## src/rtl/rx_downsampler.sv

```systemverilog
// rx_downsampler: receive-side I/Q decimator (x2/4/8/16, pick-first or boxcar
// average, or 1:1 bypass) feeding a show-ahead output FIFO drained by valid/ready.
module rx_downsampler #(
  parameter int FIFO_DEPTH = 8,
  parameter int ACC_W      = 20
) (
  input  logic        clk,
  input  logic        rst_n,
  input  logic [15:0] rx_data_i,
  input  logic [15:0] rx_data_q,
  input  logic        rx_data_valid,
  input  logic [1:0]  downsampling_factor,
  input  logic        bypass_enable,
  input  logic        downsample_mode,
  output logic [15:0] dn_data_i,
  output logic [15:0] dn_data_q,
  output logic        dn_data_valid,
  input  logic        dn_data_ready,
  output logic [7:0]  sample_count,
  output logic [3:0]  buffer_level,
  output logic        overflow
);

  localparam int PW = $clog2(FIFO_DEPTH);
  localparam int LW = $clog2(FIFO_DEPTH + 1);

  // stream / group state
  logic                    r_active;
  logic                    r_byp;
  logic                    r_mode;
  logic [1:0]              r_fac;
  logic [3:0]              r_phase;
  logic signed [ACC_W-1:0] r_acc_i;
  logic signed [ACC_W-1:0] r_acc_q;

  // fifo state
  logic [15:0]   r_mem_i [FIFO_DEPTH];
  logic [15:0]   r_mem_q [FIFO_DEPTH];
  logic [PW-1:0] r_wr;
  logic [PW-1:0] r_rd;
  logic [LW-1:0] r_level;
  logic [7:0]    r_cnt;
  logic          r_ovf;

  logic                    w_byp;
  logic                    w_start;
  logic [1:0]              w_fac;
  logic                    w_mode;
  logic [2:0]              w_shift;
  logic [3:0]              w_last_ph;
  logic                    w_last;
  logic signed [ACC_W-1:0] w_sx_i;
  logic signed [ACC_W-1:0] w_sx_q;
  logic signed [ACC_W-1:0] w_sum_i;
  logic signed [ACC_W-1:0] w_sum_q;
  logic [15:0]             w_avg_i;
  logic [15:0]             w_avg_q;
  logic                    w_push;
  logic [15:0]             w_push_i;
  logic [15:0]             w_push_q;
  logic                    w_pop;
  logic                    w_full;
  logic                    w_wr_ok;

  // The stream-start cycle has no latched bypass yet, so it uses the live input.
  assign w_byp     = r_active ? r_byp : bypass_enable;
  // At phase 0 the group config is being latched this edge; use the live inputs.
  assign w_start   = (r_phase == 4'd0);
  assign w_fac     = w_start ? downsampling_factor : r_fac;
  assign w_mode    = w_start ? downsample_mode : r_mode;
  assign w_shift   = {1'b0, w_fac} + 3'd1;
  assign w_last_ph = 4'((5'd2 << w_fac) - 5'd1);
  assign w_last    = (r_phase == w_last_ph);

  assign w_sx_i  = {{(ACC_W-16){rx_data_i[15]}}, rx_data_i};
  assign w_sx_q  = {{(ACC_W-16){rx_data_q[15]}}, rx_data_q};
  assign w_sum_i = r_acc_i + w_sx_i;
  assign w_sum_q = r_acc_q + w_sx_q;
  // Arithmetic shift floors; a mean of 16-bit samples always fits in 16 bits.
  assign w_avg_i = 16'(w_sum_i >>> w_shift);
  assign w_avg_q = 16'(w_sum_q >>> w_shift);

  assign w_push   = rx_data_valid && (w_byp || w_last);
  // Pick-first keeps the phase-0 sample in the accumulator untouched.
  assign w_push_i = w_byp ? rx_data_i : (w_mode ? w_avg_i : r_acc_i[15:0]);
  assign w_push_q = w_byp ? rx_data_q : (w_mode ? w_avg_q : r_acc_q[15:0]);

  assign w_pop   = (r_level != '0) && dn_data_ready;
  assign w_full  = (r_level == LW'(FIFO_DEPTH));
  // A push into a full fifo still lands if the head leaves the same cycle.
  assign w_wr_ok = w_push && (!w_full || w_pop);

  // Stream tracking, group config latch, phase counter and accumulators.
  always_ff @(posedge clk or negedge rst_n) begin
    if (!rst_n) begin
      r_active <= 1'b0;
      r_byp    <= 1'b0;
      r_mode   <= 1'b0;
      r_fac    <= 2'd0;
      r_phase  <= 4'd0;
      r_acc_i  <= '0;
      r_acc_q  <= '0;
    end else begin
      if (!r_active && rx_data_valid) begin
        r_active <= 1'b1;
        r_byp    <= bypass_enable;
      end else if (r_active && !rx_data_valid && w_start && r_level == '0) begin
        r_active <= 1'b0;
      end
      if (rx_data_valid && !w_byp) begin
        if (w_start) begin
          r_fac   <= downsampling_factor;
          r_mode  <= downsample_mode;
          r_acc_i <= w_sx_i;
          r_acc_q <= w_sx_q;
        end else if (r_mode) begin
          r_acc_i <= w_sum_i;
          r_acc_q <= w_sum_q;
        end
        r_phase <= w_last ? 4'd0 : r_phase + 4'd1;
      end
    end
  end

  // FIFO storage; contents are only observable through the occupancy gate.
  always_ff @(posedge clk) begin
    if (w_wr_ok) begin
      r_mem_i[r_wr] <= w_push_i;
      r_mem_q[r_wr] <= w_push_q;
    end
  end

  // FIFO pointers, occupancy, push counter and sticky overflow.
  always_ff @(posedge clk or negedge rst_n) begin
    if (!rst_n) begin
      r_wr    <= '0;
      r_rd    <= '0;
      r_level <= '0;
      r_cnt   <= 8'd0;
      r_ovf   <= 1'b0;
    end else begin
      if (w_wr_ok) begin
        r_wr  <= r_wr + 1'b1;
        r_cnt <= r_cnt + 8'd1;
      end
      if (w_pop)
        r_rd <= r_rd + 1'b1;
      case ({w_wr_ok, w_pop})
        2'b10:   r_level <= r_level + 1'b1;
        2'b01:   r_level <= r_level - 1'b1;
        default: r_level <= r_level;
      endcase
      if (w_push && w_full && !w_pop)
        r_ovf <= 1'b1;
    end
  end

  assign dn_data_valid = (r_level != '0);
  assign dn_data_i     = dn_data_valid ? r_mem_i[r_rd] : 16'd0;
  assign dn_data_q     = dn_data_valid ? r_mem_q[r_rd] : 16'd0;
  assign sample_count  = r_cnt;
  assign buffer_level  = 4'(r_level);
  assign overflow      = r_ovf;

endmodule

```

## config.mk

```make
export PLATFORM = ihp-sg13g2
export DESIGN_NAME = rx_downsampler
export DESIGN_NICKNAME = d
export VERILOG_FILES = /design/src/rtl/rx_downsampler.sv
export SDC_FILE = /design/constraint.sdc
export NUM_CORES = 1
export LEC_CHECK = 0
export BUFFER_PORTS_ARGS = -buffer_cell sg13g2_buf_2
export CORE_MARGIN = 20
export CORE_UTILIZATION = 42
export CTS_BUF_LIST = sg13g2_buf_8
export DETAILED_ROUTE_END_ITERATION = 10
export GPL_TIMING_DRIVEN = 0
export SLEW_MARGIN = 20
export SYNTH_ARGS = -nofsm -noshare
export SYNTH_HDL_FRONTEND = slang
export SYNTH_SLANG_ARGS = --single-unit
```

## constraint.sdc

```tcl
create_clock -name clk -period 2.5 [get_ports clk]
set_input_delay 0 -clock clk [delete_from_list [all_inputs] [get_ports clk]]
set_output_delay 0 -clock clk [all_outputs]
set_load 0.01 [all_outputs]
```

## ihp-sg13g2_excerpts/config.mk

```make
# Some lines of ihp-sg13g2/config.mk
# The design's config.mk overrides what is set with ?=.
export DONT_USE_CELLS += \
sg13g2_lgcp_1 \
sg13g2_sighold \
sg13g2_slgcp_1 \
sg13g2_dfrbp_2
export IO_PLACER_V ?= Metal2
export IO_PLACER_H ?= Metal3
export MIN_ROUTING_LAYER    ?= Metal2
export MAX_ROUTING_LAYER    ?= Metal5
```

## ihp-sg13g2_excerpts/tech.lef

```lef
# Some lines of ihp-sg13g2/lef/sg13g2_tech.lef
LAYER Metal2
  TYPE ROUTING ;
  DIRECTION VERTICAL ;
  PITCH 0.48 ;
  WIDTH 0.20 ;
END Metal2
LAYER Metal3
  TYPE ROUTING ;
  DIRECTION HORIZONTAL ;
  PITCH 0.42 ;
  WIDTH 0.20 ;
END Metal3
LAYER Metal4
  TYPE ROUTING ;
  DIRECTION VERTICAL ;
  PITCH 0.48 ;
  WIDTH 0.20 ;
END Metal4
LAYER Metal5
  TYPE ROUTING ;
  DIRECTION HORIZONTAL ;
  PITCH 0.42 ;
  WIDTH 0.20 ;
END Metal5
# Some lines of ihp-sg13g2/lef/sg13g2_stdcell.lef
SITE CoreSite
  CLASS CORE ;
  SIZE 0.48 BY 3.78 ;
END CoreSite
```

## ihp-sg13g2_excerpts/setRC.tcl

```tcl
# Some lines of ihp-sg13g2/setRC.tcl
# kohm/um and pF/um, for estimates until the routed wires are extracted.
set_layer_rc -layer Metal2 -resistance 2.53519E-03 -capacitance 1.69121E-04
set_layer_rc -layer Metal3 -resistance 1.54329E-03 -capacitance 1.82832E-04
set_layer_rc -layer Metal4 -resistance 6.31424E-04 -capacitance 1.66454E-04
set_layer_rc -layer Metal5 -resistance 6.84051E-04 -capacitance 8.57431E-05
set_wire_rc -signal -resistance 2.07259E-03 -capacitance 1.73072E-04
set_wire_rc -clock -resistance 2.48603E-03 -capacitance 1.44812E-04
```

## ihp-sg13g2_excerpts/cells.lib

```liberty
/* An excerpt, not the whole library; the values are those that the flow read. Cells: for some kinds
   of gate, the type with the most total area after synthesis of the first run. Some cells of the
   worst setup path after layout of the first run are included. Some of that path's arcs have their
   delay table, with only the index points near the path's slews and loads. Everything else is left
   out. */
/* ihp-sg13g2/lib/sg13g2_stdcell_typ_1p20V_25C.lib */
library (sg13g2_stdcell_typ_1p20V_25C) {
  delay_model : table_lookup;
  capacitive_load_unit (1,pf);
  leakage_power_unit : "1pW";
  time_unit : "1ns";
  voltage_unit : "1V";
  nom_temperature : 25;
  nom_voltage : 1.2;
  operating_conditions (sg13g2_stdcell_typ_1p20V_25C) {
    process : 1;
    temperature : 25;
    voltage : 1.2;
  }
  lu_table_template (TIMING_DELAY_7x7ds1) {
    variable_1 : input_net_transition;
    variable_2 : total_output_net_capacitance;
  }
  cell (sg13g2_a21oi_2) {
    area : 14.5152;
    pin (Y) {
      direction : "output";
      function : "!((A1*A2)+B1)";
      max_capacitance : 0.6;
      timing () {
        related_pin : "A2";
        timing_sense : negative_unate;
        timing_type : combinational;
        cell_fall (TIMING_DELAY_7x7ds1) {
          index_1 ("0.0186, 0.0966");
          index_2 ("0.001, 0.0468");
          values ( \
            "0.0407251, 0.137925", \
            "0.0687005, 0.175312" \
          );
        }
      }
    }
    pin (A1) {
      direction : "input";
      capacitance : 0.00581304;
    }
    pin (A2) {
      direction : "input";
      capacitance : 0.00608028;
    }
    pin (B1) {
      direction : "input";
      capacitance : 0.00564011;
    }
  }
  cell (sg13g2_buf_2) {
    area : 9.072;
    pin (X) {
      direction : "output";
      function : "A";
      max_capacitance : 0.6;
      timing () {
        related_pin : "A";
        timing_sense : positive_unate;
        timing_type : combinational;
        cell_fall (TIMING_DELAY_7x7ds1) {
          index_1 ("0.0186, 0.0966");
          index_2 ("0.001, 0.0468");
          values ( \
            "0.0610477, 0.122568", \
            "0.0973287, 0.160149" \
          );
        }
      }
    }
    pin (A) {
      direction : "input";
      capacitance : 0.00261926;
    }
  }
  cell (sg13g2_dfrbpq_1) {
    area : 48.9888;
    cell_leakage_power : 510.516;
    pin (Q) {
      direction : "output";
      function : "IQ";
      max_capacitance : 0.3;
    }
    pin (CLK) {
      direction : "input";
      capacitance : 0.00276968;
    }
    pin (D) {
      direction : "input";
      capacitance : 0.00141962;
    }
    pin (RESET_B) {
      direction : "input";
      capacitance : 0.00508666;
    }
    ff (IQ,IQN) {
      clear : "RESET_B'";
      clocked_on : "CLK";
      next_state : "D";
    }
  }
  cell (sg13g2_dfrbpq_2) {
    area : 50.8032;
    pin (Q) {
      direction : "output";
      function : "IQ";
      max_capacitance : 0.6;
      timing () {
        related_pin : "CLK";
        timing_sense : non_unate;
        timing_type : rising_edge;
        cell_fall (TIMING_DELAY_7x7ds1) {
          index_1 ("0.0186, 0.0966");
          index_2 ("0.001, 0.0468");
          values ( \
            "0.166796, 0.229169", \
            "0.204373, 0.266674" \
          );
        }
      }
    }
    pin (CLK) {
      direction : "input";
      capacitance : 0.00277906;
    }
    pin (D) {
      direction : "input";
      capacitance : 0.00142328;
    }
    pin (RESET_B) {
      direction : "input";
      capacitance : 0.00513072;
    }
    ff (IQ,IQN) {
      clear : "RESET_B'";
      clocked_on : "CLK";
      next_state : "D";
    }
  }
  cell (sg13g2_mux2_1) {
    area : 18.144;
    cell_leakage_power : 246.339;
    pin (X) {
      direction : "output";
      function : "(!S*A0)+(S*A1)";
      max_capacitance : 0.3;
    }
    pin (A0) {
      direction : "input";
      capacitance : 0.00278055;
    }
    pin (A1) {
      direction : "input";
      capacitance : 0.00288461;
    }
    pin (S) {
      direction : "input";
      capacitance : 0.00505031;
    }
  }
  cell (sg13g2_nand4_1) {
    area : 10.8864;
    pin (Y) {
      direction : "output";
      function : "!(A*B*C*D)";
      max_capacitance : 0.3;
      timing () {
        related_pin : "B";
        timing_sense : negative_unate;
        timing_type : combinational;
        cell_fall (TIMING_DELAY_7x7ds1) {
          index_1 ("0.0186, 0.0966, 0.174");
          index_2 ("0.001, 0.0234");
          values ( \
            "0.0712232, 0.249198", \
            "0.0971045, 0.281225", \
            "0.115536, 0.311595" \
          );
        }
      }
    }
    pin (A) {
      direction : "input";
      capacitance : 0.00287103;
    }
    pin (B) {
      direction : "input";
      capacitance : 0.00301034;
    }
    pin (C) {
      direction : "input";
      capacitance : 0.00302907;
    }
    pin (D) {
      direction : "input";
      capacitance : 0.00299934;
    }
  }
  cell (sg13g2_o21ai_1) {
    area : 9.072;
    cell_leakage_power : 126.64;
    pin (Y) {
      direction : "output";
      function : "!((A1+A2)*B1)";
      max_capacitance : 0.3;
    }
    pin (A1) {
      direction : "input";
      capacitance : 0.00337155;
    }
    pin (A2) {
      direction : "input";
      capacitance : 0.0033406;
    }
    pin (B1) {
      direction : "input";
      capacitance : 0.00320963;
    }
  }
}
```

### Word level (Yosys, flattened, before mapping)

Memory sizes are Yosys's and may differ from the RTL's.
Cells that the tools add are included.

* $add $sub $neg: 10
* equal/unequal tests: 4
* shift-type cells: 3
* multiplexer cells: 19
* reductions and logical operators: 24

Operators by type and width (count)
* $mux W16: 6
* $mux W20: 4
* $add A20 B16 Y20: 2
* $sshr A20 B3 Y16: 2
* $logic_and A1 B1 Y1: 10
* $add A4 B1 Y4 const B: 2
* $add A8 B1 Y8 const B: 1
* $logic_not A4 Y1: 2
* $pmux W4 S2: 1
* $sub A4 B1 Y4 const B: 2
* $add A3 B1 Y3 const B: 2
* $mux W1: 6
* $reduce_bool A2 Y1: 3
* $logic_not A1 Y1: 5
* $eq A4 B4 Y1: 1
* $eq A4 B4 Y1 const B: 1
* $mux W4: 1
* $reduce_bool A4 Y1: 1
* $shl A2 B2 Y4 const A: 1
* $add A2 B1 Y3 const B: 1
* $eq A2 B1 Y1 const B: 1
* $eq A2 B2 Y1 const B: 1
* $logic_or A1 B1 Y1: 2
* $mux W2: 1
* $reduce_and A2 Y1: 1

* flip-flop bits (word level): 68
* bits in writable memories: 256
* input port bits: 40
* output and inout port bits: 46
* memories: 2

Memory list
* r_mem_i: depth 8, bits a word 16, rd ports 1, clocked after memory_dff 0, wr ports 1, line 37 `logic [15:0] r_mem_i [FIFO_DEPTH];`
* r_mem_q: depth 8, bits a word 16, rd ports 1, clocked after memory_dff 0, wr ports 1, line 38 `logic [15:0] r_mem_q [FIFO_DEPTH];`

### Logic depth before layout (Yosys ltp)

Gate-level depths: netlist of the first run.

* word-level depth: 10
* mapped depth: 19
* gate-level depth less buffers: 11

### Worst setup path before layout of the first run

Ideal clock, no wire load.

* path type: register to register
* from: register r_acc_q[1]
* to: memory r_mem_q[0][11]
* setup time: 118 ps
* data arrival time: 1956 ps
* required time: 2382 ps
* slack: 426 ps
* cell stages (with the launch flop): 18
* buffers on the path: 6
* period minus slack after synthesis: 2074 ps
* cell sequence: dfrbpq_1 buf_8 a22oi_1 nor4_2 o21ai_1 buf_4 a21o_1 buf_4 a21o_1 buf_4 a21oi_1 buf_4 nand3_1 and2_1 a21o_1 a221oi_1 buf_4 mux2_1

* cells in the longest elaborated chain, start to end: 4

Ends and longest elaborated chain
* start, declared: line 34 `logic signed [ACC_W-1:0] r_acc_q;`
* start signal, assigned: line 115 `r_acc_q <= w_sx_q;`
* start signal, assigned: line 118 `r_acc_q <= w_sum_q;`
* $add A20 B16 Y20: line 78 `assign w_sum_q = r_acc_q + w_sx_q;`
* $sshr A20 B3 Y16: line 81 `assign w_avg_q = 16'(w_sum_q >>> w_shift);`
* $mux W16 (2 in a row): line 86 `assign w_push_q = w_byp ? rx_data_q : (w_mode ? w_avg_q : r_acc_q[15:0]);`
* end, declared: line 38

Every way passes these cells.

### Worst setup path after layout of the first run

* from: register r_acc_i[0]
* to: memory r_mem_i[6][15]

* cells in the longest elaborated chain, start to end: 4

Ends and longest elaborated chain
* start, declared: line 33 `logic signed [ACC_W-1:0] r_acc_i;`
* start signal, assigned: line 114 `r_acc_i <= w_sx_i;`
* start signal, assigned: line 117 `r_acc_i <= w_sum_i;`
* $add A20 B16 Y20: line 77 `assign w_sum_i = r_acc_i + w_sx_i;`
* $sshr A20 B3 Y16: line 80 `assign w_avg_i = 16'(w_sum_i >>> w_shift);`
* $mux W16 (2 in a row): line 85 `assign w_push_i = w_byp ? rx_data_i : (w_mode ? w_avg_i : r_acc_i[15:0]);`
* end, declared: line 37

Every way passes these cells.

### The excerpt's cells in the synthesized netlist of the first run

Cells by type
* dfrbpq_1: count 324, total area 15872.4 um^2
* mux2_1: count 246, total area 4463.4 um^2
* o21ai_1: count 168, total area 1524.1 um^2
* buf_2: count 83, total area 753.0 um^2
* nand4_1: count 24, total area 261.3 um^2
* a21oi_2: count 9, total area 130.6 um^2
* types not in the excerpt (31): count 1470, total area 15865.6 um^2
* all cells: count 2324, total area 38870.4 um^2

### Worst setup path after layout of the first run, arc by arc

With extracted wires. A load is pins plus wire; the timer also models wire resistance, so a delay can differ from the table's value at that load.

* path type: register to register
* clock arrival at the launching flip-flop: 0.3143 ns

Arc by arc
* dfrbpq_2: timing arc CLK->Q, edge in and out rise->fall, wire delay to the input 0.0000 ns, input slew 0.0326 ns, output load 0.0214 pF, arc delay 0.2011 ns, arrival at the output 0.5154 ns
* a21oi_2: timing arc A2->Y, edge in and out fall->rise, wire delay to the input 0.0004 ns, input slew 0.0455 ns, output load 0.0114 pF, arc delay 0.0915 ns, arrival at the output 0.6073 ns
* o21ai_1: timing arc A2->Y, edge in and out rise->fall, wire delay to the input 0.0001 ns, input slew 0.0731 ns, output load 0.0152 pF, arc delay 0.1204 ns, arrival at the output 0.7278 ns
* a221oi_1: timing arc B2->Y, edge in and out fall->rise, wire delay to the input 0.0003 ns, input slew 0.1097 ns, output load 0.0041 pF, arc delay 0.1678 ns, arrival at the output 0.8960 ns
* buf_2: timing arc A->X, edge in and out rise->rise, wire delay to the input 0.0000 ns, input slew 0.1232 ns, output load 0.0167 pF, arc delay 0.1263 ns, arrival at the output 1.0223 ns
* or2_1: timing arc A->X, edge in and out rise->rise, wire delay to the input 0.0004 ns, input slew 0.0474 ns, output load 0.0227 pF, arc delay 0.1337 ns, arrival at the output 1.1564 ns
* buf_8: timing arc A->X, edge in and out rise->rise, wire delay to the input 0.0008 ns, input slew 0.0992 ns, output load 0.0411 pF, arc delay 0.1101 ns, arrival at the output 1.2672 ns
* nand4_1: timing arc B->Y, edge in and out rise->fall, wire delay to the input 0.0012 ns, input slew 0.0359 ns, output load 0.0126 pF, arc delay 0.1694 ns, arrival at the output 1.4378 ns
* nand3_1: timing arc C->Y, edge in and out fall->rise, wire delay to the input 0.0003 ns, input slew 0.1920 ns, output load 0.0185 pF, arc delay 0.1594 ns, arrival at the output 1.5975 ns
* buf_1: timing arc A->X, edge in and out rise->rise, wire delay to the input 0.0004 ns, input slew 0.1226 ns, output load 0.0068 pF, arc delay 0.1073 ns, arrival at the output 1.7052 ns
* a21oi_2: timing arc A2->Y, edge in and out rise->fall, wire delay to the input 0.0000 ns, input slew 0.0400 ns, output load 0.0113 pF, arc delay 0.0709 ns, arrival at the output 1.7761 ns
* buf_2: timing arc A->X, edge in and out fall->fall, wire delay to the input 0.0001 ns, input slew 0.0785 ns, output load 0.0099 pF, arc delay 0.1010 ns, arrival at the output 1.8772 ns
* buf_2: timing arc A->X, edge in and out fall->fall, wire delay to the input 0.0001 ns, input slew 0.0295 ns, output load 0.0081 pF, arc delay 0.0756 ns, arrival at the output 1.9529 ns
* or2_1: timing arc A->X, edge in and out fall->fall, wire delay to the input 0.0001 ns, input slew 0.0256 ns, output load 0.0074 pF, arc delay 0.1138 ns, arrival at the output 2.0668 ns
* a221oi_1: timing arc B2->Y, edge in and out fall->rise, wire delay to the input 0.0001 ns, input slew 0.0393 ns, output load 0.0223 pF, arc delay 0.3046 ns, arrival at the output 2.3715 ns
* buf_2: timing arc A->X, edge in and out rise->rise, wire delay to the input 0.0007 ns, input slew 0.3322 ns, output load 0.0364 pF, arc delay 0.2125 ns, arrival at the output 2.5847 ns
* o21ai_1: timing arc A2->Y, edge in and out rise->fall, wire delay to the input 0.0002 ns, input slew 0.0896 ns, output load 0.0045 pF, arc delay 0.0770 ns, arrival at the output 2.6620 ns
* o21ai_1: timing arc A1->Y, edge in and out fall->rise, wire delay to the input 0.0000 ns, input slew 0.0606 ns, output load 0.0045 pF, arc delay 0.1070 ns, arrival at the output 2.7690 ns

* data arrival time: 2.7691 ns
* required time: 2.6808 ns
* slack: -0.0883 ns

==> results of run 1 <==
worst min-delay path: cells and delay by family:
| kind | cells | cell delay (ns) |
|---|---|---|
| AO/OA/AOI/OAI | 1 | 0.07 |
| AND/OR/NAND/NOR | 1 | 0.08 |
| buffers and inverters | 1 | 0.14 |
Yosys cell counts (all sizes together):
| cell | count | area (µm²) |
|---|---|---|
| nand3b | 7 | 88.9 |
| nand2b | 22 | 200 |
| a22oi | 34 | 369 |
| nand3 | 74 | 671 |
| mux4 | 65 | 2480 |
| a21o | 34 | 432 |
| mux2 | 246 | 4460 |
| a221oi | 68 | 987 |
| dfrbpq | 324 | 15900 |
| a21oi | 174 | 1630 |
| or4 | 8 | 116 |
| and3 | 8 | 102 |
| xnor2 | 51 | 740 |
| and2 | 57 | 517 |
| xor2 | 27 | 392 |
| inv | 74 | 406 |
| o21ai | 168 | 1520 |
| nor2b | 51 | 463 |
| nor4 | 32 | 446 |
| buf | 310 | 3050 |
| nor2 | 205 | 1500 |
| tiehi | 1 | 7.26 |
| nor3 | 72 | 675 |
| nand4 | 24 | 261 |
| or3 | 5 | 63.5 |
| or2 | 16 | 145 |
| nand2 | 160 | 1170 |
| and4 | 7 | 102 |
metal layers:
layer | wire length [µm] | global-route usage, % | share of wire [%] | vias to the layer above
Metal1 | - | - | - | 9535
Metal2 | 49700 | 26.3 | 48 | 9086
Metal3 | 43900 | 17.2 | 43 | 994
Metal4 | 9510 | 1.67 | 9.2 | 38
Metal5 | 246 | 0 | 0.24 | -
metrics by stage:
stage                     worst slack, ns  utilization [%]
after floorplan                     0.426                -
final                             -0.0883             51.3
after global placement             -0.293             45.4
after CTS                         -0.0289             50.0
after detailed placement            -1.14             46.6
after global routing               -0.209             51.3
power by group through the flow:
stage               registers (mW)  logic (mW)  clock network (mW)
floorplan                     10.6        8.20                   0
global placement              10.8        11.0                   0
detailed placement            10.9        11.5                   0
CTS                           10.9        12.1                3.13
global route                  11.1        13.7                3.32
finish                        10.9        12.8                3.12
registers in the layout, indices dropped and copies added, names as in the netlist, 4 cells and up:
register / flops
r_acc_q: 20
buffer_level: 4
sample_count: 8
r_mem_q: 128
r_phase: 4
r_mem_i: 128
r_acc_i: 20
repair_timing:
| item | CTS | global route |
|---|---|---|
| hold endpoints to repair | 26 | 0 |
| setup buffers | 81 | 66 |
| resized for setup | 179 | 134 |
| hold buffers | 27 | 0 |
| endpoints found under the setup margin | 288 | 278 |
| cloned | 0 | 0 |
| pin swaps | 53 | 78 |
final timing paths:
check,endpoint,slack [ns],depth (start not counted)
min,r_acc_q[8],0.04,3
max,r_mem_i[6][15],-0.09,17
max reg2reg,r_mem_i[6][15],-0.09,17
max in group asynchronous,r_phase[1],1.37,5
min reg2reg,sample_count[7],0.29,1
min in group asynchronous,r_wr[1],0.14,2
layout make-up:
type / instances / area [µm²]
plain buffers: 284 / 3050
clock buffers: 57 / 1340
clock inverters: 5 / 38.1
fillers: 5093 / 44200
inverters: 74 / 406
multi-input cells: 1615 / 19800
flip-flops and latches: 324 / 15900
tie cells: 256 / 1860
repair buffers: 375 / 4150
kinds of logic after synthesis:
family / after synthesis / share of synthesized area (%)
flops: 324 / 40.8
xor+xnor: 78 / 2.91
other cells: 1 / 0.0187
buf+inv: 384 / 8.89
simple gates: 748 / 16.8
mux: 311 / 17.9
compound gates: 478 / 12.7
==> out/results.txt, run 1 <==
Area Growth Syn to Fin -> 19.7%
ANT nets after route -> 0
Synth Warn # -> 1
I/O Pins -> 86
Post-layout minimum cycle time -> 2.59 ns
MaxCap Viol Count -> 0
Crit path launch -> r_acc_i[0]
DRT iter0 DRCs -> 1426
Dpl hpwl -> 79000 µm
Inst Count DP -> 2786
Yosys cell types -> 37
H-tree Lvls -> 3
Kind of critical path -> reg2reg
Relative slew slack -> 80.8%
Syn avg cell area -> 16.7 µm²
CTS clock-pin slew for the worst setup and hold paths -> 0.04 ns
Post-route cell area -> 46500 µm²
Max clock buf depth -> 3
Flop pwr share -> 40.7%
CTS Sinks -> 324
Total grt overflow -> 0
Crit path buf inv count -> 6
Row count -> 79
CP required -> 2.68 ns
Logic gate share of total power -> 47.7%
Initial DRT Pass Iterations -> 7
Startpoint types -> flop
Die span in y -> 344 µm
Switching power total -> 8.84 mW
Tot GR Track Use -> 11.0%
Final worst slack -> -0.0883 ns
Min-Delay Path Class -> in2reg
Vias in the first global route -> 19286
Lkg Pwr -> 3060 nW
Least-Margin Pin Slew -> 0.482 ns
Initial Util -> 42.8%
Core footprint -> 90700 µm²
First-pass GRT wire length -> 149000 µm
Die width -> 344 µm
GP Congestion -> 0.480
Max-fanout violation count -> 0
Num CTS Buffers -> 51
Commonest cells after routing, fill and taps aside -> 343 x buf_1, 310 x dfrbpq_1, 256 x tiehi
CTS Root Buffer Type -> buf_8
Number of buffers added on ports -> 55
Non-Filler Instances -> 2990
Worst skew pair latency -> 0.32 ns
Most frequent CP cell -> buf_2
Cells after Synth -> 2324
FMAX -> 0.386 GHz
Worst Hold Launch -> rx_data_q[8]
Largest net degree at the start of global routing -> 9
Tap Cells -> 0
Max VDD drop -> 8.31 mV
Max stage delay on crit path -> 0.30 ns
Pint -> 17.9 mW
Share of cells above drive strength 1 -> 14.7%
Drt drc -> 0
Sequential fraction of the synthesis area -> 40.8%
Cell Pwr Density -> 576 nW/µm²
TritonCTS clock tree -> built
Routed via count -> 19653
Pins Over Slew Limit -> 0
Critical path's top delay family -> compound AO/OA/AOI/OAI gates
Crit Path Max Fanout -> 8
Final hold vios -> 0
NumNets Final -> 3021
TNS Setup -> -1.67 ns
Post-Synthesis Cell Area -> 38900 µm²
Sw frac -> 33.0%
CP Cell Sequence -> a21oi_2 > o21ai_1 > a221oi_1 > buf_2 > or2_1 > buf_8 > nand4_1 > nand3_1 > buf_1 > a21oi_2 > buf_2 > buf_2 > or2_1 > a221oi_1 > buf_2 > o21ai_1 > o21ai_1
Post-place instance area -> 42300 µm²
Maximum clock skew at final layout -> 0.0201 ns
Clk network pwr share -> 11.6%
RSZ-0062 raised after global routing -> yes
Die area -> 118000 µm²
Total power -> 26.8 mW
Reg-to-Reg Start -> r_acc_i[0]
CP arrival -> 2.77 ns
Worst hold margin -> 0.0370 ns
WL final -> 103000 µm
Seq cells post-synth -> 324
Vias per cell -> 6.57
Final setup fails -> 37
Failing checks -> setup timing
Outcome -> complete, but fails checks
Commonest non-fill, non-tap cell in the layout -> buf_1
Routed wire per std cell -> 34.6 µm
Initial antenna violation count -> 0
# diodes -> 0
Slowest CP cell -> a221oi_1
Fin crit share -> 104%
Crit. End Element -> flop
Power figures use the tool's default switching activity.
==> run 2, diff against run 1 <==
Clock period 2.5 ns to 2.7 ns, I/O delays scaled along.
==> run 2 against run 1 <==
Against the previous run: the run now ends clean; sequential share of layout area rose by 0.98 points; critical path depth did not move; via count fell by 1.3%; largest power group unchanged; worst setup slack improved by 0.19 ns; combinational power fell by 11%; clock power fell by 7.4%; global-route usage fell by 0.14 points; sequential power fell by 7%; register-to-register slack improved by 0.19 ns; critical path type unchanged; first-iteration DRC count rose by 4.7%; hold slack barely moved.
==> out/results.txt, run 2 (synthesized netlist as in run 1, its figures left out) <==
GP Congestion -> 0.480 (unchanged)
Die area -> 118000 µm² (unchanged)
Outcome -> finished clean
Initial Util -> 42.8% (unchanged)
Startpoint types -> flop
Layout Utilization -> 49.8% (-1.5 points)
Fin crit share -> 96.1% (-7.5 points)
Top sig layer -> Metal5
RSZ-0062 raised after global routing -> yes
Total grt overflow -> 0 (unchanged)
FMAX -> 0.386 GHz (-0.20%)
Drt drc -> 0 (unchanged)
Wire length on Metal3 -> 43800 µm (-0.33%)
Max-fanout violation count -> 0 (unchanged)
Num CTS Buffers -> 51 (unchanged)
Tot GR Track Use -> 10.9% (-0.14 points)
I/O Pins -> 86 (unchanged)
Cell Pwr Density -> 539 nW/µm² (-6.4%)
Tap Cells -> 0 (unchanged)
Slowest CP cell -> nor4_2
Lkg Pwr -> 3110 nW (+1.6%)
Largest registers -> r_mem_i: 128 flops, r_mem_q: 128 flops
Inst Count DP -> 2786 (unchanged)
Die span in y -> 344 µm (unchanged)
TritonCTS clock tree -> built
H-tree Lvls -> 3 (unchanged)
Post-layout minimum cycle time -> 2.59 ns (+0.00528 ns)
Area Growth Syn to Fin -> 16.3%
Commonest cells after routing, fill and taps aside -> 317 x dfrbpq_1, 295 x buf_1, 256 x tiehi
Post-place instance area -> 42300 µm² (unchanged)
Max VDD drop -> 7.45 mV (-10%)
Post-route cell area -> 45200 µm² (-2.9%)
Pins Over Slew Limit -> 0 (unchanged)
Vias in the first global route -> 18990 (-1.5%)
Wire length on Metal4 -> 8960 µm (-5.8%)
First-pass GRT wire length -> 147000 µm (-1.3%)
Final worst slack -> 0.106 ns (+0.195 ns)
WL final -> 102000 µm (-1.6%)
Initial antenna violation count -> 0 (unchanged)
Vias per cell -> 6.64 (+0.96%)
CP arrival -> 2.78 ns (about the same)
Worst skew pair latency -> 0.32 ns (about the same)
CP required -> 2.89 ns (+0.21 ns)
Metal2 Wirelength -> 48600 µm (-2.1%)
# diodes -> 0 (unchanged)
Dpl hpwl -> 79000 µm (unchanged)
Crit. End Element -> flop
MaxCap Viol Count -> 0 (unchanged)
Largest net degree at the start of global routing -> 9 (unchanged)
Number of buffers added on ports -> 55 (unchanged)
TNS Setup -> 0 ns (+1.67 ns)
Least-Margin Pin Slew -> 0.504 ns (+0.0224 ns)
Initial DRT Pass Iterations -> 5 (-2)
ANT nets after route -> 0 (unchanged)
Min-Delay Path Class -> in2reg
Max stage delay on crit path -> 0.26 ns (-0.04 ns)
Commonest non-fill, non-tap cell in the layout -> dfrbpq_1
Crit Path Max Fanout -> 8 (unchanged)
CTS Root Buffer Type -> buf_8
Share of cells above drive strength 1 -> 13.1% (-1.6 points)
Final hold vios -> 0 (unchanged)
Max clock buf depth -> 3 (unchanged)
FILL cells -> 5189 (+1.9%)
Row count -> 79 (unchanged)
Die width -> 344 µm (unchanged)
CTS Sinks -> 324 (unchanged)
Kind of critical path -> reg2reg
Maximum clock skew at final layout -> 0.0232 ns (+0.00314 ns)
NumNets Final -> 2953 (-2.3%)
Routed via count -> 19390 (-1.3%)
Non-Filler Instances -> 2922 (-2.3%)
DRT iter0 DRCs -> 1493 (+4.7%)
Most frequent CP cell -> buf_8
CTS clock-pin slew for the worst setup and hold paths -> 0.04 ns (about the same)
CP Cell Sequence -> buf_8 > a22oi_1 > nor4_2 > o21ai_1 > buf_4 > a21oi_2 > buf_8 > o21ai_1 > buf_8 > buf_8 > o21ai_1 > a221oi_1 > or4_1 > mux2_1 > a221oi_1 > buf_4 > mux2_1
Relative slew slack -> 79.9% (-0.89 points)
Dpl ws -> -0.938 ns (+0.200 ns)
Core footprint -> 90700 µm² (unchanged)
Routed wire per std cell -> 34.8 µm (+0.68%)
Final setup fails -> 0 (-100%)
-- run 2: changes by cell type in the layout (fill, tap and decap cells not counted), moves of 6 or more --
| cell | before | now |
|---|---|---|
| buf_1 | 343 | 295 |
| buf_8 | 126 | 94 |
| dfrbpq_1 | 310 | 317 |
| a21oi_2 | 21 | 12 |
| dfrbpq_2 | 14 | 7 |
| nor2_2 | 12 | 6 |
| buf_2 | 147 | 160 |
| a21oi_1 | 153 | 162 |
| nor2_1 | 193 | 199 |
-- run 2: final timing paths --
kind	start	endpoint	slack [ns]	cells past startpoint
min	rx_data_q[8]	r_acc_q[8]	0.04	3
min reg2reg	sample_count[7]	sample_count[7]	0.29	1
max reg2reg	r_acc_q[0]	r_mem_q[2][10]	0.11	17
max	r_acc_q[0]	r_mem_q[2][10]	0.11	17
max in group asynchronous	rst_n	r_phase[1]	1.58	5
min in group asynchronous	rst_n	r_rd[2]	0.13	2
-- run 2: area by class of cell --
| type | count | area [µm²] | share of cell area (%) |
|---|---|---|---|
| inverters | 74 | 408 | 0.903 |
| repair buffers | 291 | 2970 | 6.56 |
| clock inverters | 5 | 38.1 | 0.0843 |
| tie cells | 256 | 1860 | 4.11 |
| plain buffers | 300 | 3080 | 6.81 |
| clock buffers | 57 | 1340 | 2.97 |
| flip-flops and latches | 324 | 15900 | 35.1 |
| multi-input cells | 1615 | 19600 | 43.4 |
-- run 2: stage by stage --
stage | hold WS [ns] | power [mW]
2_1_floorplan | 0.0970 | 17.5
3_3_place_gp | 0.188 | 20.2
3_5_place_dp | 0.195 | 20.8
4_1_cts | 0.00325 | 23.9
5_1_grt | 0.0125 | 25.5
6_report | 0.0372 | 24.4
-- run 2: metal layers --
metal	GRT usage, %	up-vias
Metal2	26.1	9001
Metal3	17.0	954
Metal5	0	-
Metal1	-	9392
Metal4	1.43	43
-- run 2: worst max-delay path: cells and delay by family (launching register included) --
family / cells / cell delay (ns)
AOI/OAI and AO/OA: 7 / 0.86
muxes: 2 / 0.24
DFF: 1 / 0.19
and+or+nand+nor: 2 / 0.50
buffers and inverters: 6 / 0.69
-- run 2: repair_timing --
item | CTS | global route
setup buffers | 15 | 43
setup endpoints to repair | 263 | 258
endpoints found under the hold margin | 26 | 0
hold buffers | 27 | 0
resized for setup | 81 | 78
pin swaps | 21 | 49
-- run 2: power breakdown --
part / switching (mW) / internal, mW / total (mW)
combinational: 6.03 / 5.37 / 11.4
sequential: 0.682 / 9.38 / 10.1
clock: 1.33 / 1.56 / 2.89
total: 8.04 / 16.3 / 24.4
==> run 3, diff against run 2 <==
Settings changed: BUFFER_PORTS_ARGS -buffer_cell sg13g2_buf_2 to -buffer_cell sg13g2_buf_4.
==> run 3 against run 2 <==
Against the previous run: power rose by 2.3%; sequential share of layout area shrank 0.77 points; cell area rose by 2.2%; critical endpoint is now r_mem_q[3][15].
==> out/results.txt, run 3 (synthesized netlist as in run 1, its figures left out) <==
Number of buffers added on ports -> 55 (unchanged)
Initial DRT Pass Iterations -> 5 (unchanged)
Dpl hpwl -> 79400 µm (+0.52%)
Commonest cells after routing, fill and taps aside -> 331 x buf_1, 318 x dfrbpq_1, 256 x tiehi
Die span in y -> 344 µm (unchanged)
Wire length on Metal3 -> 44400 µm (+1.4%)
CP arrival -> 2.79 ns (about the same)
WL final -> 102000 µm (+0.69%)
GP Congestion -> 0.481 (+0.17%)
Least-Margin Pin Slew -> 0.506 ns (+0.00182 ns)
Vias per cell -> 6.59 (-0.62%)
Crit. End Element -> flop
Metal2 Wirelength -> 49400 µm (+1.6%)
Layout Utilization -> 50.9% (+1.1 points)
Startpoint types -> input pin
Tot GR Track Use -> 11.0% (+0.094 points)
ANT nets after route -> 0 (unchanged)
TritonCTS clock tree -> built
Routed wire per std cell -> 34.6 µm (-0.64%)
First-pass GRT wire length -> 148000 µm (+0.50%)
Die width -> 344 µm (unchanged)
Initial antenna violation count -> 1 (+1)
Non-Filler Instances -> 2961 (+1.3%)
Max-fanout violation count -> 0 (unchanged)
Largest registers -> r_mem_i: 128 flops, r_mem_q: 128 flops
Final hold vios -> 0 (unchanged)
CTS clock-pin slew for the worst setup and hold paths -> 0.03 ns (about the same)
# diodes -> 0 (unchanged)
Total grt overflow -> 0 (unchanged)
Largest net degree at the start of global routing -> 9 (unchanged)
FMAX -> 0.383 GHz (-0.55%)
Drt drc -> 0 (unchanged)
Core footprint -> 90700 µm² (unchanged)
Final worst slack -> 0.0921 ns (-0.0143 ns)
H-tree Lvls -> 3 (unchanged)
Relative slew slack -> 79.8% (about the same)
Kind of critical path -> in2reg
Cell Pwr Density -> 540 nW/µm² (+0.11%)
DRT iter0 DRCs -> 1424 (-4.6%)
Worst skew pair latency -> 0.33 ns (about the same)
Final setup fails -> 0 (unchanged)
CP required -> 2.89 ns (about the same)
RSZ-0062 raised after global routing -> yes
Worst hold margin -> 0.0417 ns (+0.00452 ns)
Min-Delay Path Class -> in2reg
Share of cells above drive strength 1 -> 13.4% (+0.33 points)
Dpl ws -> -0.916 ns (+0.0224 ns)
Initial Util -> 42.8% (unchanged)
Lkg Pwr -> 3080 nW (-1.0%)
Fin crit share -> 96.6% (+0.53 points)
Area Growth Syn to Fin -> 18.9%
Commonest non-fill, non-tap cell in the layout -> buf_1
Max clock buf depth -> 3 (unchanged)
Max VDD drop -> 11.6 mV (+56%)
CTS Sinks -> 324 (unchanged)
NumNets Final -> 2993 (+1.4%)
Inst Count DP -> 2786 (unchanged)
Tap Cells -> 0 (unchanged)
Pins Over Slew Limit -> 0 (unchanged)
MaxCap Viol Count -> 0 (unchanged)
Num CTS Buffers -> 50 (-2.0%)
Outcome -> finished clean
Post-place instance area -> 42600 µm² (+0.71%)
Die area -> 118000 µm² (unchanged)
FILL cells -> 5110 (-1.5%)
Post-layout minimum cycle time -> 2.61 ns (+0.0143 ns)
Vias in the first global route -> 19065 (+0.39%)
Maximum clock skew at final layout -> 0.0286 ns (+0.00543 ns)
Crit Path Max Fanout -> 8 (unchanged)
Wire length on Metal4 -> 8490 µm (-5.2%)
Post-route cell area -> 46200 µm² (+2.2%)
CTS Root Buffer Type -> buf_8
I/O Pins -> 86 (unchanged)
Routed via count -> 19526 (+0.70%)
Row count -> 79 (unchanged)
==> run 3: cell count changes in the layout (fill, tap and decap cells not counted), moves of 2 or more <==
cell / previous run / this run
a21oi_1: 162 / 154
a21oi_2: 12 / 20
buf_1: 295 / 331
buf_16: 3 / 13
buf_2: 160 / 104
buf_4: 69 / 118
inv_2: 6 / 4
nor2_1: 199 / 195
nor2_2: 6 / 10
==> run 3: path summary, 6_finish.rpt <==
path                                   end  cells past startpoint             from  slack [ns]
setup / recovery            r_mem_q[3][15]                     21     rx_data_q[4]        0.09
hold / removal                  r_acc_i[4]                      3     rx_data_i[4]        0.04
setup reg to reg            r_mem_q[3][11]                     19       r_acc_q[1]        0.10
hold reg to reg            sample_count[7]                      1  sample_count[7]        0.29
max in group asynchronous  sample_count[5]                      5            rst_n        1.66
min in group asynchronous          r_wr[1]                      2            rst_n        0.08
==> run 3: critical path, cell delays in order <==
cell and delay [ns]:
dlygate4sd3_1 0.38, buf_4 0.09, buf_1 0.16, o21ai_1 0.13
a221oi_1 0.10, o21ai_1 0.08, buf_4 0.14, a21oi_2 0.07
buf_8 0.10, buf_16 0.07, a221oi_1 0.17, buf_2 0.15
a21oi_2 0.07, buf_8 0.10, buf_1 0.07, o21ai_1 0.13
a21o_1 0.15, a21oi_2 0.07, o21ai_1 0.26, buf_4 0.21
mux2_1 0.11
==> run 3: report_power, final <==
part,internal (mW),switching [mW]
clock,1.56,1.31
combinational,5.87,6.13
sequential,9.38,0.686
==> run 3: layout make-up <==
class                      count  area [µm²]  area share [%]
multi-input combinational   1615       19700            42.6
inverter                      74         408           0.884
clock buffer                  57        1340            2.91
timing repair buffer         337        3900            8.44
clock inverter                 3        18.1          0.0393
tie                          256        1860            4.02
buffer                       295        3100            6.72
sequential                   324       15900            34.4
==> run 3: routing by layer <==
metal	global-route usage, %	share of wire (%)
Metal3	17.3	43
Metal5	0	0.066
Metal4	1.35	8.3
Metal2	26.2	48
==> run 3: through the flow <==
step	power (mW)	setup TNS [ns]
6_report	24.9	0
2_1_floorplan	17.5	0
3_3_place_gp	20.4	-0.774
3_5_place_dp	21.0	-136.81
4_1_cts	24.2	0
5_1_grt	26.2	-0.862
==> run 3: repair_timing <==
action	in CTS	in global routing
hold endpoints to repair	27	0
pin swaps	19	66
setup buffers	26	81
hold buffers	28	0
gates resized for setup	87	116
setup endpoints to repair	263	266
cloned	0	0
